**src/rtl/link_pkg.sv**
```systemverilog
// Shared definitions for the board-to-board game link (used by link_tx and link_rx).
// Frame: start(0), 8 data bits LSB first, even parity, stop(1).
package link_pkg;

  typedef enum logic [2:0] {IDLE, START, DATA, PARITY, STOP} link_state_t;

  localparam int LINK_DATA_BITS  = 8;
  localparam int LINK_FRAME_BITS = 11;

  localparam int PWR_LSB   = 0;
  localparam int READY_BIT = 4;
  localparam int THROW_BIT = 5;
  localparam int SEQ_LSB   = 6;

  typedef struct packed {
    logic       throw_flag;
    logic       player_ready;
    logic [3:0] power;
  } link_fields_t;

  function automatic logic [LINK_DATA_BITS-1:0] link_payload(input logic [1:0] seq,
                                                              input link_fields_t f);
    logic [LINK_DATA_BITS-1:0] p;
    p                 = '0;
    p[SEQ_LSB +: 2]   = seq;
    p[THROW_BIT]      = f.throw_flag;
    p[READY_BIT]      = f.player_ready;
    p[PWR_LSB +: 4]   = f.power;
    return p;
  endfunction

endpackage

```
**src/rtl/link_baud_gen.sv**
```systemverilog
// Bit-period counter: counts 0..CLKS_PER_BIT-1 and flags the terminal count.
// Held at zero while clear is asserted so the first bit after clear is full length.
module link_baud_gen #(
  parameter int CLKS_PER_BIT = 60
) (
  input  logic clk,
  input  logic rst,
  input  logic clear,
  output logic bit_tick
);

  localparam int CW = (CLKS_PER_BIT > 1) ? $clog2(CLKS_PER_BIT) : 1;
  localparam logic [CW-1:0] CNT_MAX = CW'(CLKS_PER_BIT - 1);

  logic [CW-1:0] cnt;

  assign bit_tick = !clear && (cnt == CNT_MAX);

  always_ff @(posedge clk or posedge rst) begin
    if (rst)                    cnt <= '0;
    else if (clear || bit_tick) cnt <= '0;
    else                        cnt <= cnt + 1'b1;
  end

endmodule

```
**src/rtl/link_tx.sv**
```systemverilog
// Game-link serial transmitter: sends {seq, throw, ready, power} on change of the
// local fields and periodically as a keepalive. All outputs are registered.
module link_tx
  import link_pkg::*;
#(
  parameter int CLKS_PER_BIT   = 60,
  parameter int REFRESH_CYCLES = 600000
) (
  input  logic       clk60MHz,
  input  logic       rst,
  input  logic       link_en,
  input  logic       player_ready,
  input  logic       throw_flag,
  input  logic [3:0] power,
  output logic       tx,
  output logic       busy,
  output logic       frame_sent,
  output logic [1:0] seq
);

  localparam int RW = (REFRESH_CYCLES > 1) ? $clog2(REFRESH_CYCLES) : 1;
  localparam logic [RW-1:0] REF_MAX = RW'(REFRESH_CYCLES - 1);

  link_state_t               state, state_nxt;
  logic [2:0]                bit_idx, idx_nxt, idx_plus;
  logic [LINK_DATA_BITS-1:0] shreg, payload;
  logic [RW-1:0]             refresh_cnt;
  link_fields_t              cur, last_sent;
  logic                      first_pending;
  logic [1:0]                seq_next;
  logic                      launch, bit_tick;
  logic                      tx_nxt, busy_nxt, sent_nxt;

  assign cur      = {throw_flag, player_ready, power};
  assign seq_next = seq + 2'd1;
  assign payload  = link_payload(seq_next, cur);
  assign idx_plus = bit_idx + 3'd1;

  link_baud_gen #(.CLKS_PER_BIT(CLKS_PER_BIT)) u_baud (
    .clk      (clk60MHz),
    .rst      (rst),
    .clear    (state == IDLE),
    .bit_tick (bit_tick)
  );

  always_comb begin
    state_nxt = state;
    idx_nxt   = bit_idx;
    tx_nxt    = tx;
    busy_nxt  = busy;
    sent_nxt  = 1'b0;
    launch    = 1'b0;
    case (state)
      IDLE: begin
        launch = link_en && (first_pending || (cur != last_sent) || (refresh_cnt == REF_MAX));
        if (launch) begin
          state_nxt = START;
          idx_nxt   = '0;
          tx_nxt    = 1'b0;
          busy_nxt  = 1'b1;
        end
      end
      START: if (bit_tick) begin
        state_nxt = DATA;
        tx_nxt    = shreg[0];
      end
      DATA: if (bit_tick) begin
        if (bit_idx == 3'd7) begin
          state_nxt = PARITY;
          tx_nxt    = ^shreg;
        end else begin
          idx_nxt = idx_plus;
          tx_nxt  = shreg[idx_plus];
        end
      end
      PARITY: if (bit_tick) begin
        state_nxt = STOP;
        tx_nxt    = 1'b1;
      end
      STOP: if (bit_tick) begin
        state_nxt = IDLE;
        busy_nxt  = 1'b0;
        sent_nxt  = 1'b1;
      end
      default: begin
        state_nxt = IDLE;
        tx_nxt    = 1'b1;
        busy_nxt  = 1'b0;
      end
    endcase
  end

  always_ff @(posedge clk60MHz or posedge rst) begin
    if (rst) begin
      state         <= IDLE;
      bit_idx       <= '0;
      tx            <= 1'b1;
      busy          <= 1'b0;
      frame_sent    <= 1'b0;
      seq           <= '0;
      shreg         <= '0;
      last_sent     <= '0;
      first_pending <= 1'b1;
      refresh_cnt   <= '0;
    end else begin
      state      <= state_nxt;
      bit_idx    <= idx_nxt;
      tx         <= tx_nxt;
      busy       <= busy_nxt;
      frame_sent <= sent_nxt;
      if (launch) begin
        shreg         <= payload;
        seq           <= seq_next;
        last_sent     <= cur;
        first_pending <= 1'b0;
      end
      // Keepalive timer only runs while idle and enabled; it is zero for the whole frame.
      if (!link_en)
        refresh_cnt <= '0;
      else if (state == IDLE) begin
        if (launch)                      refresh_cnt <= '0;
        else if (refresh_cnt != REF_MAX) refresh_cnt <= refresh_cnt + 1'b1;
      end
    end
  end

endmodule

```
**config.mk**
```make
export PLATFORM = asap7
export DESIGN_NAME = link_tx
export DESIGN_NICKNAME = d
export VERILOG_FILES = /design/src/rtl/link_pkg.sv /design/src/rtl/link_baud_gen.sv /design/src/rtl/link_tx.sv
export SDC_FILE = /design/constraint.sdc
export NUM_CORES = 1
export LEC_CHECK = 0
export BUFFER_PORTS_ARGS = -buffer_cell BUFx2_ASAP7_75t_R
export CAP_MARGIN = 20
export CORE_UTILIZATION = 55
export CORNER = WC
export CTS_CLUSTER_SIZE = 25
export DETAILED_ROUTE_END_ITERATION = 10
export GPL_TIMING_DRIVEN = 0
export PLACE_DENSITY = 0.78
export SLEW_MARGIN = 20
export SYNTH_ARGS = -nofsm -noshare
export SYNTH_HDL_FRONTEND = slang
export SYNTH_SLANG_ARGS = --single-unit
```
**constraint.sdc**
```tcl
# times in ps, capacitances in fF
create_clock -name clk60MHz -period 460 [get_ports clk60MHz]
set_input_delay 92 -clock clk60MHz [delete_from_list [all_inputs] [get_ports clk60MHz]]
set_output_delay 92 -clock clk60MHz [all_outputs]
set_load 1 [all_outputs]
```
After elaboration in Yosys (flattened, before gate mapping)
Cells that the tools add are included.
{ "classes": {"add_sub_neg": 4, "order_cmp": 1, "eq_ne": 18, "mux": 30, "bitwise": 2, "n_reduce_logical": 15} }
{ "ops": {"columns": ["cell", "count"], "rows": [
  ["$mux 20", 4],
  ["$mux 3", 9],
  ["$add 20x1->20 const B", 1],
  ["$eq 20x20->1 const B", 1],
  ["$ne 20x20->1 const B", 1],
  ["$pmux 3 s5", 1],
  ["$mux 1", 11],
  ["$ne 2x1->1 const B", 5],
  ["$reduce_xor 8->1", 1],
  ["$add 6x1->6 const B", 1],
  ["$eq 3x2->1 const B", 2],
  ["$eq 3x3->1 const B", 2],
  ["$eq 6x6->1 const B", 1],
  ["$mux 6", 1],
  ["$ne 2x2->1 const B", 3],
  ["$ne 6x6->1", 1],
  ["$pmux 3 s2", 1],
  ["$reduce_and 6->1", 1],
  ["$pmux 1 s5", 1],
  ["$reduce_and 5->1", 1],
  ["$lt 3x4->1 const B", 1],
  ["$reduce_and 4->1", 1],
  ["$add 3x1->3 const B", 1],
  ["$bmux 1 s3", 1],
  ["13 further kinds", 17]
]} }
{ "word_totals": {"regBits": 52, "inputBits": 9, "out_inout_bits": 5, "elab_cells": 83} }

Longest topological paths before layout
Gate-level depths: netlist of run 1.
{ "logic_depth": {"depth_word": 8, "ltp_mapped": 8, "depth_no_buf": 6} }

Cells and area by module
A second synthesis of run 1 with hierarchy kept.
{ "hier_totals": {"hier_cells": 247, "hier_area_um2": 36.202} }
{ "modules_own_cells": {"columns": ["mod", "n_inst", "cells_per_inst", "area_each_um2"], "rows": [
  ["link_tx", 1, 214, 31.522],
  ["link_baud_gen", 1, 33, 4.680]
]} }

Worst setup path before layout of run 1
OpenSTA, ideal clock, no wires.
{ "synth_path": {"path_type": "register -> register", "start": "register refresh_cnt[4]", "end": "register refresh_cnt[19]", "setup_time_ps": 33.8, "arrival_time_ps": 438.2, "setup_slack_ps": -12.0, "path_stages_with_launch": 7, "path_cell_list": "DFFASRHQNx1 > OR4x1 > AO211x2 > OR4x1 > OR4x1 > XOR2x2 > AND2x2"} }
{ "synth_via": {"elab_chain_len": 7, "word_cells_on_any_way": 12, "cone_classes": "add/sub (1); eq/ne (3); mux (5); reduce/logical (3)"} }
{ "synth_rtl": {"columns": ["item", "line_no", "source"], "rows": [
  ["from (decl)", "link_tx.sv:27", "logic [RW-1:0] refresh_cnt;"],
  ["from (signal assigned)", "link_tx.sv:122", "else if (refresh_cnt != REF_MAX) refresh_cnt <= refresh_cnt + 1'b1;"],
  ["branches (longest 7 deep; another with $add 20x1->20)", null, null]
]} }
Parallel ways; which one is timed is not known. The select of a mux whose other input is x is not followed.
A chain may end at the register's enable or synchronous reset.

Worst setup path after layout of run 1
{ "layout_path": {"start": "register refresh_cnt[12]", "end": "register refresh_cnt[19]"} }
Same word-level chain as after synthesis.

==> results of run 1 <==
layer usage:
metal / global-route usage / share of wire / vias up
M7: 0 / 0 / -
M6: 0 / 0 / 0
M5: 0.02220 / 0.024 / 0
M4: 0.01871 / 0.074 / 16
M3: 0.1444 / 0.52 / 110
M2: 0.1660 / 0.38 / 1480
M1: - / - / 988
kinds of logic (layout without fill, tap and decap cells):
family	after synthesis	after routing	synth area share
and+or+nand+nor	99	99	0.2441
AOI/OAI and AO/OA	44	45	0.1431
DFF	44	44	0.4412
buffers and inverters	35	86	0.05592
xor gates and xnor gates	27	27	0.1145
other	1	44	0.001157
placed cells by master (no fill, tap or decap), types with 8 or more instances in the layout:
master and n:
OAI21x1 11, OR3x1 12, INVx1 22, OR2x2 8, NAND2x1 16, XOR2x2 15, AND3x1 15, TIEHIx1 44
BUFx3 8, AND2x2 17, BUFx2 45, DFFASRHQNx1 44, XNOR2x2 12
worst max-delay path, cell delays in order, from the launching register on:
cell         delay [ps]
DFFASRHQNx1         123
OR3x1                58
OR3x1                50
OR4x1                66
OR4x1                63
XOR2x2               52
AND2x2               28
synth_stat cells (2+ instances only):
cell / n / area share
DFFASRHQNx1: 44 / 0.44
INVx1: 23 / 0.027
NAND2x1: 21 / 0.049
AND2x2: 17 / 0.039
AND3x1: 15 / 0.035
XOR2x2: 15 / 0.064
OR3x1: 12 / 0.028
XNOR2x2: 12 / 0.051
OAI21x1: 11 / 0.034
BUFx2: 8 / 0.015
OR2x2: 8 / 0.019
OA21x2: 7 / 0.019
OR4x1: 7 / 0.019
AND3x2: 6 / 0.016
AO21x1: 6 / 0.014
OA211x2: 6 / 0.019
NOR2x1: 5 / 0.012
AND4x1: 4 / 0.011
AO211x2: 3 / 0.019
BUFx6f: 3 / 0.012
AO221x1: 2 / 0.0077
AO22x1: 2 / 0.0069
AO32x1: 2 / 0.0062
AOI21x1: 2 / 0.0062
OR5x1: 2 / 0.0062
layout make-up:
type | count | area [um^2] | area share
Tap cell | 60 | 1.750 | 0.03757
Timing Repair Buffer | 45 | 3.835 | 0.08234
Tie cell | 44 | 1.925 | 0.04133
Clock inverter | 1 | 0.08748 | 0.001879
Inverter | 23 | 1.035 | 0.02223
Multi-Input combinational cell | 171 | 19.51 | 0.4189
Buffer | 11 | 1.181 | 0.02536
Clock buffer | 6 | 0.5686 | 0.01221
Sequential cell | 44 | 16.68 | 0.3582
sequential cells by signal, summed over array words and instances (netlist names):
register and count:
state 3, first_pending 1, u_baud.cnt 6, shreg 7, refresh_cnt 20, tx 1, frame_sent 1, busy 1
seq 1, bit_idx 3
per-stage QoR:
step | instances | hold WS (ps)
5_1_grt | 405 | 2.198
3_5_place_dp | 367 | 82.02
4_1_cts | 394 | 8.558
2_1_floorplan | 293 | 79.07
6_report | 405 | 10.18
3_3_place_gp | 365 | 81.71
power by group:
part | internal (mW) | switching (mW) | leakage, nW
clock network | 0.0168 | 0.0277 | 10.4
logic | 0.0989 | 0.0606 | 403
registers | 0.0927 | 0.0175 | 92.2
total | 0.208 | 0.106 | 505
timing repair:
action                     in CTS  in global routing
pin swaps                       9                 10
resized for setup               3                  9
hold endpoints to repair        0                  0
setup buffers                  21                  9
gates cloned                    0                  2
setup endpoints to repair      23                 17
hold buffers                    0                  0
how the worst max path moves through the flow:
| stage | startpoint | endpoint | slack, ps | cells after the start |
|---|---|---|---|---|
| final | refresh_cnt[12] | refresh_cnt[19] | -6 | 6 |
| after global routing | refresh_cnt[12] | refresh_cnt[19] | -19 | 6 |
| after CTS | refresh_cnt[10] | refresh_cnt[19] | -14 | 7 |
| after global placement | shreg[0] | refresh_cnt[2] | -33 | 7 |
| after floorplan | refresh_cnt[4] | refresh_cnt[19] | -8 | 6 |
| after detailed placement | shreg[0] | refresh_cnt[2] | -34 | 7 |
==> results_dict.tcl, run 1 <==
set metrics [dict create \
    clock_sinks 44 \
    dr.pass1.iters 3 \
    drv_slew 0 \
    core.rowCount 30 \
    die_h_um 10.29 \
    antenna_cells 0 \
    dp_slack_ps -34.23 \
    yosysWarnings 1 \
    cts_made_buffers 5 \
    violations "negative setup slack" \
    status "complete, but fails checks" \
    drive_gt1_frac 0.4348 \
    rsz0062_at_grt "true" \
    avgSynthCellArea_um2 0.1512 \
    drt-m2-wl_um 236 \
    area_growth_syn_to_layout_pct 23.18 \
    reg2reg_from "refresh_cnt[12]" \
    fin_ws_ps -5.853 \
    worst-endpoint-arrival_ps 523 \
    drt_iter0_drc 47 \
    fin_util 0.6959 \
    via_count 2594 \
    hpwl_um 443.3 \
    critical_path.max_fanout 4 \
    clk_path_buf_depth 2 \
    die_w_um 10.29 \
    synth_seq_cells 44 \
    placeableCoreArea_um2 66.92 \
    root_buffer "BUFx2" \
    ys.flop_type "DFFASRHQNx1" \
    hold_viol_final 0 \
    synthCells 250 \
    clk_pin_slew_ps 60 \
    setup_viol 1 \
    ios 14 \
    finalPower_uw 314.7 \
    worstReg2RegEnd "refresh_cnt[19]" \
    grt_usage 0.07194 \
    drc_errors 0 \
    r2r_cells 6 \
    nets 354 \
    vias_per_cell 6.405 \
    io_buffers 12 \
    tns_ps -5.853 \
    postRouteAntennaNets 0 \
    skew_ps 10.12 \
    dr_wl_m4_um 46 \
    start_util 0.5649 \
    grt_max_degree 19 \
    grt_pass1_wl_mm 1.022 \
    worst_pin_slew_ps 96.21 \
    wirelength_um 619 \
    h-tree-depth 2 \
    regToRegSetupSlack_ps -6 \
    synth_cell_type_count 32 \
    start_kind "flop" \
    period_share 1.013 \
    async_reset_ff_frac 1.000 \
    slew_headroom 0.6993 \
    criticalPathCategory "reg -> reg" \
    leakagePower_nw 505.1 \
    end_kind "flop" \
    wl_m3_um 321 \
    power_density_mw_per_mm2 6758 \
    finalWeightedCongestion 0.5230 \
    period_minus_slack_ps 465.9 \
    globalRouteOverflowTotal 0 \
    max-cap-violations 0 \
    clk_latency_ps 83 \
    grt_pass1_vias 2338 \
    syn_area_um2 37.81 \
    wl_per_cell_um 1.528 \
    fmax_mhz 2147 \
    critPathRequiredTime_ps 517 \
    dpl_cell_area_um2 42.84 \
    fin_area_um2 46.57 \
    cts_tree "done" \
    max-vdd-ir-drop_v 0.002110 \
    die-area_um2 105.9 \
    fill_cells 353 \
    holdCritPathClass "in -> async" \
    seq_area_frac_synth 0.4412 \
]
(Power assumes the default switching activity.)
==> inputs of run 2 (changes only) <==
CTS_BUF_LIST = BUFx16f_ASAP7_75t_R   (was default)
==> run 2 against run 1 <==
  * The flow now finishes without violations
  * Worst hold slack better by 42 ps
  * Clock skew down 6.2 ps
  * Clock power up 110%
  * Cell area is 1.2% higher
  * Power up 16%
  * Fmax is 1.8% higher
  * Critical path depth did not move
  * Global-route usage grew 0.093 points
  * Worst setup slack improved by 8.2 ps
  * Sequential power is essentially flat
  * First-iteration DRC count is 36% lower
  * Critical path type unchanged
  * Largest power group unchanged
==> results_dict.tcl, run 2 (synthesized netlist as in run 1, its figures left out) <==
set metrics [dict create \
    layout_common_cells "DFFASRHQNx1, TIEHIx1, BUFx2" \
    r2r_cells 6 \
    root_buffer "BUFx16f" \
    nets 350 \
    core.rowCount 30 \
    critPathRequiredTime_ps 487 \
    cts_tree "done" \
    clk_latency_ps 56 \
    h-tree-depth 2 \
    slowest_delay_ps 96 \
    stdcell_count 401 \
    pwr-share-comb 0.435 \
    grt_max_degree 19 \
    wl_per_cell_um 1.529 \
    largest_reg_flops 20 \
    max-cap-violations 0 \
    regToRegSetupSlack_ps 2 \
    drt-m2-wl_um 230 \
    fin_ws_ps 2.350 \
    worstReg2RegEnd "refresh_cnt[19]" \
    postRouteAntennaNets 0 \
    drive_gt1_frac 0.4282 \
    reg2reg_from "refresh_cnt[8]" \
    crit_top_cell "OR4x1" \
    cts_made_buffers 5 \
    end_kind "flop" \
    hold_viol_final 0 \
    criticalPathCategory "reg -> reg" \
    die-area_um2 105.9 \
    top_register "refresh_cnt" \
    setup_viol 0 \
    wirelength_um 613 \
    power_density_mw_per_mm2 7719 \
    placeableCoreArea_um2 66.92 \
    hold_buffers 0 \
    max-vdd-ir-drop_v 0.002720 \
    clk_path_buf_depth 2 \
    worst_pin_slew_ps 98.01 \
    p_int_uw 252.0 \
    globalRouteOverflowTotal 0 \
    dp_slack_ps -34.23 \
    clk_pin_slew_ps 16 \
    start_kind "flop" \
    grt_pass1_wl_mm 1.031 \
    dr_wl_m4_um 47 \
    antenna_cells 0 \
    grt_usage 0.07286 \
    holdCritPathClass "in -> async" \
    ios 14 \
    slew_headroom 0.6937 \
    clock_sinks 44 \
    area_growth_syn_to_layout_pct 24.60 \
    skew_ps 3.930 \
    worst-path-buf-inv 0 \
    start_util 0.5649 \
    drv_slew 0 \
    netSwitchingFraction 0.3055 \
    io_buffers 12 \
    period_share 0.9949 \
    cp_slowest_cell "DFFASRHQNx1" \
    cp_top_family "simple AND/OR/NAND/NOR gates" \
    worst-endpoint-arrival_ps 485 \
    via_count 2559 \
    grt_pass1_vias 2338 \
    drt_iter0_drc 30 \
    wl_m3_um 320 \
    pwr-share-clk 0.256 \
    finalWeightedCongestion 0.5230 \
    pwr-share-seq 0.309 \
    crit_chain "OR4x1 -> AO211x2 -> OR4x1 -> OR4x1 -> XOR2x2 -> AND2x2" \
    switchingPower_uw 111.1 \
    rsz0062_at_grt "true" \
    critical_path.max_fanout 3 \
    status "finished clean" \
    period_minus_slack_ps 457.6 \
    layout_top_registers "refresh_cnt x20, shreg x7, u_baud.cnt x6" \
    hpwl_um 443.3 \
    cp_num_cells 6 \
    dr.pass1.iters 4 \
    dp.cells 367 \
    die_h_um 10.29 \
    fmax_mhz 2185 \
    leakagePower_nw 521.7 \
    die_w_um 10.29 \
    drc_errors 0 \
    finalPower_uw 363.6 \
    vias_per_cell 6.382 \
]
==> run 2: final cells by class <==
class | instances | area [um^2]
fill | 335 | 19.81
clock buffer | 5 | 1.604
sequential | 44 | 16.68
buffer | 11 | 1.166
inverter | 23 | 1.035
tap | 60 | 1.750
tie | 44 | 1.925
multi-input combinational | 170 | 19.27
clock inverter | 2 | 0.1458
timing repair buffer | 42 | 3.528
==> run 2: routing by layer <==
layer	up-vias	part of all wire	global-route usage
M3	138	0.52	0.1482
M7	-	0	0
M5	0	0.023	0.02103
M6	0	0	0
M2	1429	0.38	0.1663
M1	977	-	-
M4	15	0.077	0.01984
==> run 2: worst max-delay path by stage <==
stage / from / to / slack [ps]
after detailed placement: shreg[0] / refresh_cnt[2] / -34
after global placement: shreg[0] / refresh_cnt[2] / -33
final: refresh_cnt[8] / refresh_cnt[19] / 2
after CTS: refresh_cnt[10] / refresh_cnt[19] / -4
after floorplan: refresh_cnt[4] / refresh_cnt[19] / -8
after global routing: refresh_cnt[10] / refresh_cnt[19] / -9
==> run 2: power by group through the flow <==
stage                     Sequential, mW  Clock, mW  Combinational, mW
after floorplan                    0.115          0              0.123
after global placement             0.117          0              0.136
final                              0.112     0.0931              0.158
after CTS                          0.112     0.0945              0.149
after global routing               0.114     0.0965              0.165
after detailed placement           0.118          0              0.138
==> run 2: through the flow <==
step	hold slack (ps)	setup TNS [ps]	instance area, um^2	utilization
final	52.12	0	47.11	0.7039
after global routing	51.50	-31.70	47.11	0.7039
after CTS	52.75	-9.207	46.13	0.6893
after detailed placement	82.02	-440.6	42.84	0.6401
after global placement	81.71	-421.9	42.37	0.6331
after floorplan	79.07	-7.623	39.75	-
==> run 2: worst register-to-register path, stage delays in order, from the launching register on <==
cell and delay, ps:
DFFASRHQNx1 96, OR4x1 73, AO211x2 45, OR4x1 70, OR4x1 63, XOR2x2 53
AND2x2 28
==> run 2: what timing repair did <==
action	CTS	global route
resized for setup	3	9
setup buffers	20	8
pin swaps	9	11
endpoints found under the setup margin	20	12
==> inputs of run 3 (changes only) <==
CORE_UTILIZATION = 46   (was 55)
PLACE_DENSITY = 0.67   (was 0.78)
==> run 3 against run 2 <==
  * The run now ends with negative setup slack unresolved
  * Sequential power about the same
  * Utilization is 11 points lower
  * Via count shrank 0.20%
  * Fmax fell by 1.2%
  * Clock skew shrank 0.44 ps
  * Critical endpoint unchanged
==> results_dict.tcl, run 3 (synthesized netlist as in run 1, its figures left out) <==
set metrics [dict create \
    wl_per_cell_um 1.539 \
    pwr-share-clk 0.262 \
    drc_errors 0 \
    end_kind "flop" \
    core.rowCount 33 \
    critPathRequiredTime_ps 485 \
    period_minus_slack_ps 463.0 \
    h-tree-depth 2 \
    rsz0062_at_grt "true" \
    postRouteAntennaNets 0 \
    drv_slew 0 \
    grt_pass1_vias 2286 \
    holdCritPathClass "in -> async" \
    power_density_mw_per_mm2 7606 \
    hold_viol_final 0 \
    globalRouteOverflowTotal 0 \
    worstReg2RegEnd "refresh_cnt[19]" \
    worst-endpoint-arrival_ps 488 \
    max-cap-violations 0 \
    criticalPathCategory "reg -> reg" \
    top_register "refresh_cnt" \
    dr_wl_m4_um 33 \
    wirelength_um 637 \
    p_int_uw 251.3 \
    layout_common_cells "DFFASRHQNx1, TIEHIx1, BUFx2" \
    leakagePower_nw 530.9 \
    skew_ps 3.491 \
    crit_path_start "refresh_cnt[8]" \
    grt_pass1_wl_mm 1.028 \
    wl_m3_um 329 \
    netSwitchingFraction 0.3065 \
    drt-m2-wl_um 261 \
    die-area_um2 122.4 \
    fin_ws_ps -2.978 \
    drive_gt1_frac 0.4224 \
    pwr-share-comb 0.434 \
    clk_path_buf_depth 2 \
    fin_util 0.5941 \
    slew_headroom 0.7333 \
    finalWeightedCongestion 0.4976 \
    violations "negative setup slack" \
    area_growth_syn_to_layout_pct 26.26 \
    fin_area_um2 47.73 \
    hold_buffers 0 \
    r2r_cells 6 \
    fmax_mhz 2160 \
    reg2reg_from "refresh_cnt[8]" \
    vias_per_cell 6.169 \
    largest_reg_flops 20 \
    grt_usage 0.06385 \
    hpwl_um 439.2 \
    grt_max_degree 21 \
    tns_ps -2.978 \
    placeableCoreArea_um2 80.35 \
    io_buffers 12 \
    pwr-share-seq 0.304 \
    period_share 1.006 \
    dr.pass1.iters 3 \
    clk_latency_ps 56 \
    antenna_cells 0 \
    cts_tree "done" \
    finalPower_uw 363.1 \
    die_w_um 11.07 \
    cts_made_buffers 5 \
    regToRegSetupSlack_ps -3 \
    max-vdd-ir-drop_v 0.002362 \
    start_kind "flop" \
    switchingPower_uw 111.3 \
    worst_pin_slew_ps 85.35 \
    layout_top_registers "refresh_cnt x20, shreg x7, u_baud.cnt x6" \
    endpoint "refresh_cnt[19]" \
    drt_iter0_drc 68 \
    setup_viol 1 \
    ios 14 \
    clk_pin_slew_ps 17 \
    critical_path.max_fanout 4 \
    start_util 0.4705 \
    root_buffer "BUFx16f" \
    dp_slack_ps -37.28 \
    die_h_um 11.07 \
    dpl_cell_area_um2 43.04 \
    via_count 2554 \
    nets 356 \
    status "complete, but fails checks" \
    clock_sinks 44 \
]
-- run 3: timing repair --
item,4_1_cts,5_1_grt
setup buffers,22,10
endpoints found under the setup margin,23,11
pin swaps,9,14
gates cloned,0,2
gates resized for setup,8,3
-- run 3: worst min path at each step --
stage / startpoint / endpoint / slack, ps / cells after the start
2_1_floorplan: busy / busy / 79 / 1
3_3_place_gp: busy / busy / 82 / 1
3_5_place_dp: busy / busy / 82 / 1
4_1_cts: rst / shreg[1] / 51 / 2
5_1_grt: rst / shreg[1] / 51 / 2
6_report: rst / refresh_cnt[19] / 51 / 2
-- run 3: final cells by class --
type	count	area [um^2]
clock inverter	3	0.1895
sequential	44	16.68
tie	44	1.925
tap	66	1.925
multi-input combinational	171	19.27
inverter	23	1.035
clock buffer	5	1.604
fill	424	32.62
buffer	11	1.181
timing repair buffer	47	3.922
-- run 3: worst max-delay path, stage by stage, from the launching register on --
cell	delay [ps]
DFFASRHQNx1	95
OR4x1	73
AO211x2	43
OR4x1	75
OR4x1	66
XOR2x2	53
AND2x2	28
-- run 3: per-stage QoR --
step | hold slack (ps) | instances
after floorplan | 79.07 | 293
after global placement | 81.75 | 371
after detailed placement | 82.34 | 373
after CTS | 50.72 | 402
after global routing | 51.19 | 414
final | 51.16 | 414
-- run 3: power by group through the flow --
| stage | Sequential [mW] | Clock [mW] | Combinational, mW |
|---|---|---|---|
| after floorplan | 0.115 | 0 | 0.123 |
| after global placement | 0.117 | 0 | 0.136 |
| after detailed placement | 0.118 | 0 | 0.138 |
| after CTS | 0.112 | 0.0963 | 0.150 |
| after global routing | 0.112 | 0.0991 | 0.165 |
| final | 0.110 | 0.0952 | 0.158 |
-- run 3: layer usage --
| metal | global-route usage | vias to the layer above | part of all wire |
|---|---|---|---|
| M7 | 0 | - | 0 |
| M6 | 0 | 0 | 0 |
| M5 | 0.01604 | 0 | 0.019 |
| M4 | 0.01544 | 16 | 0.052 |
| M3 | 0.1289 | 83 | 0.52 |
| M2 | 0.1513 | 1463 | 0.41 |
| M1 | - | 992 | - |
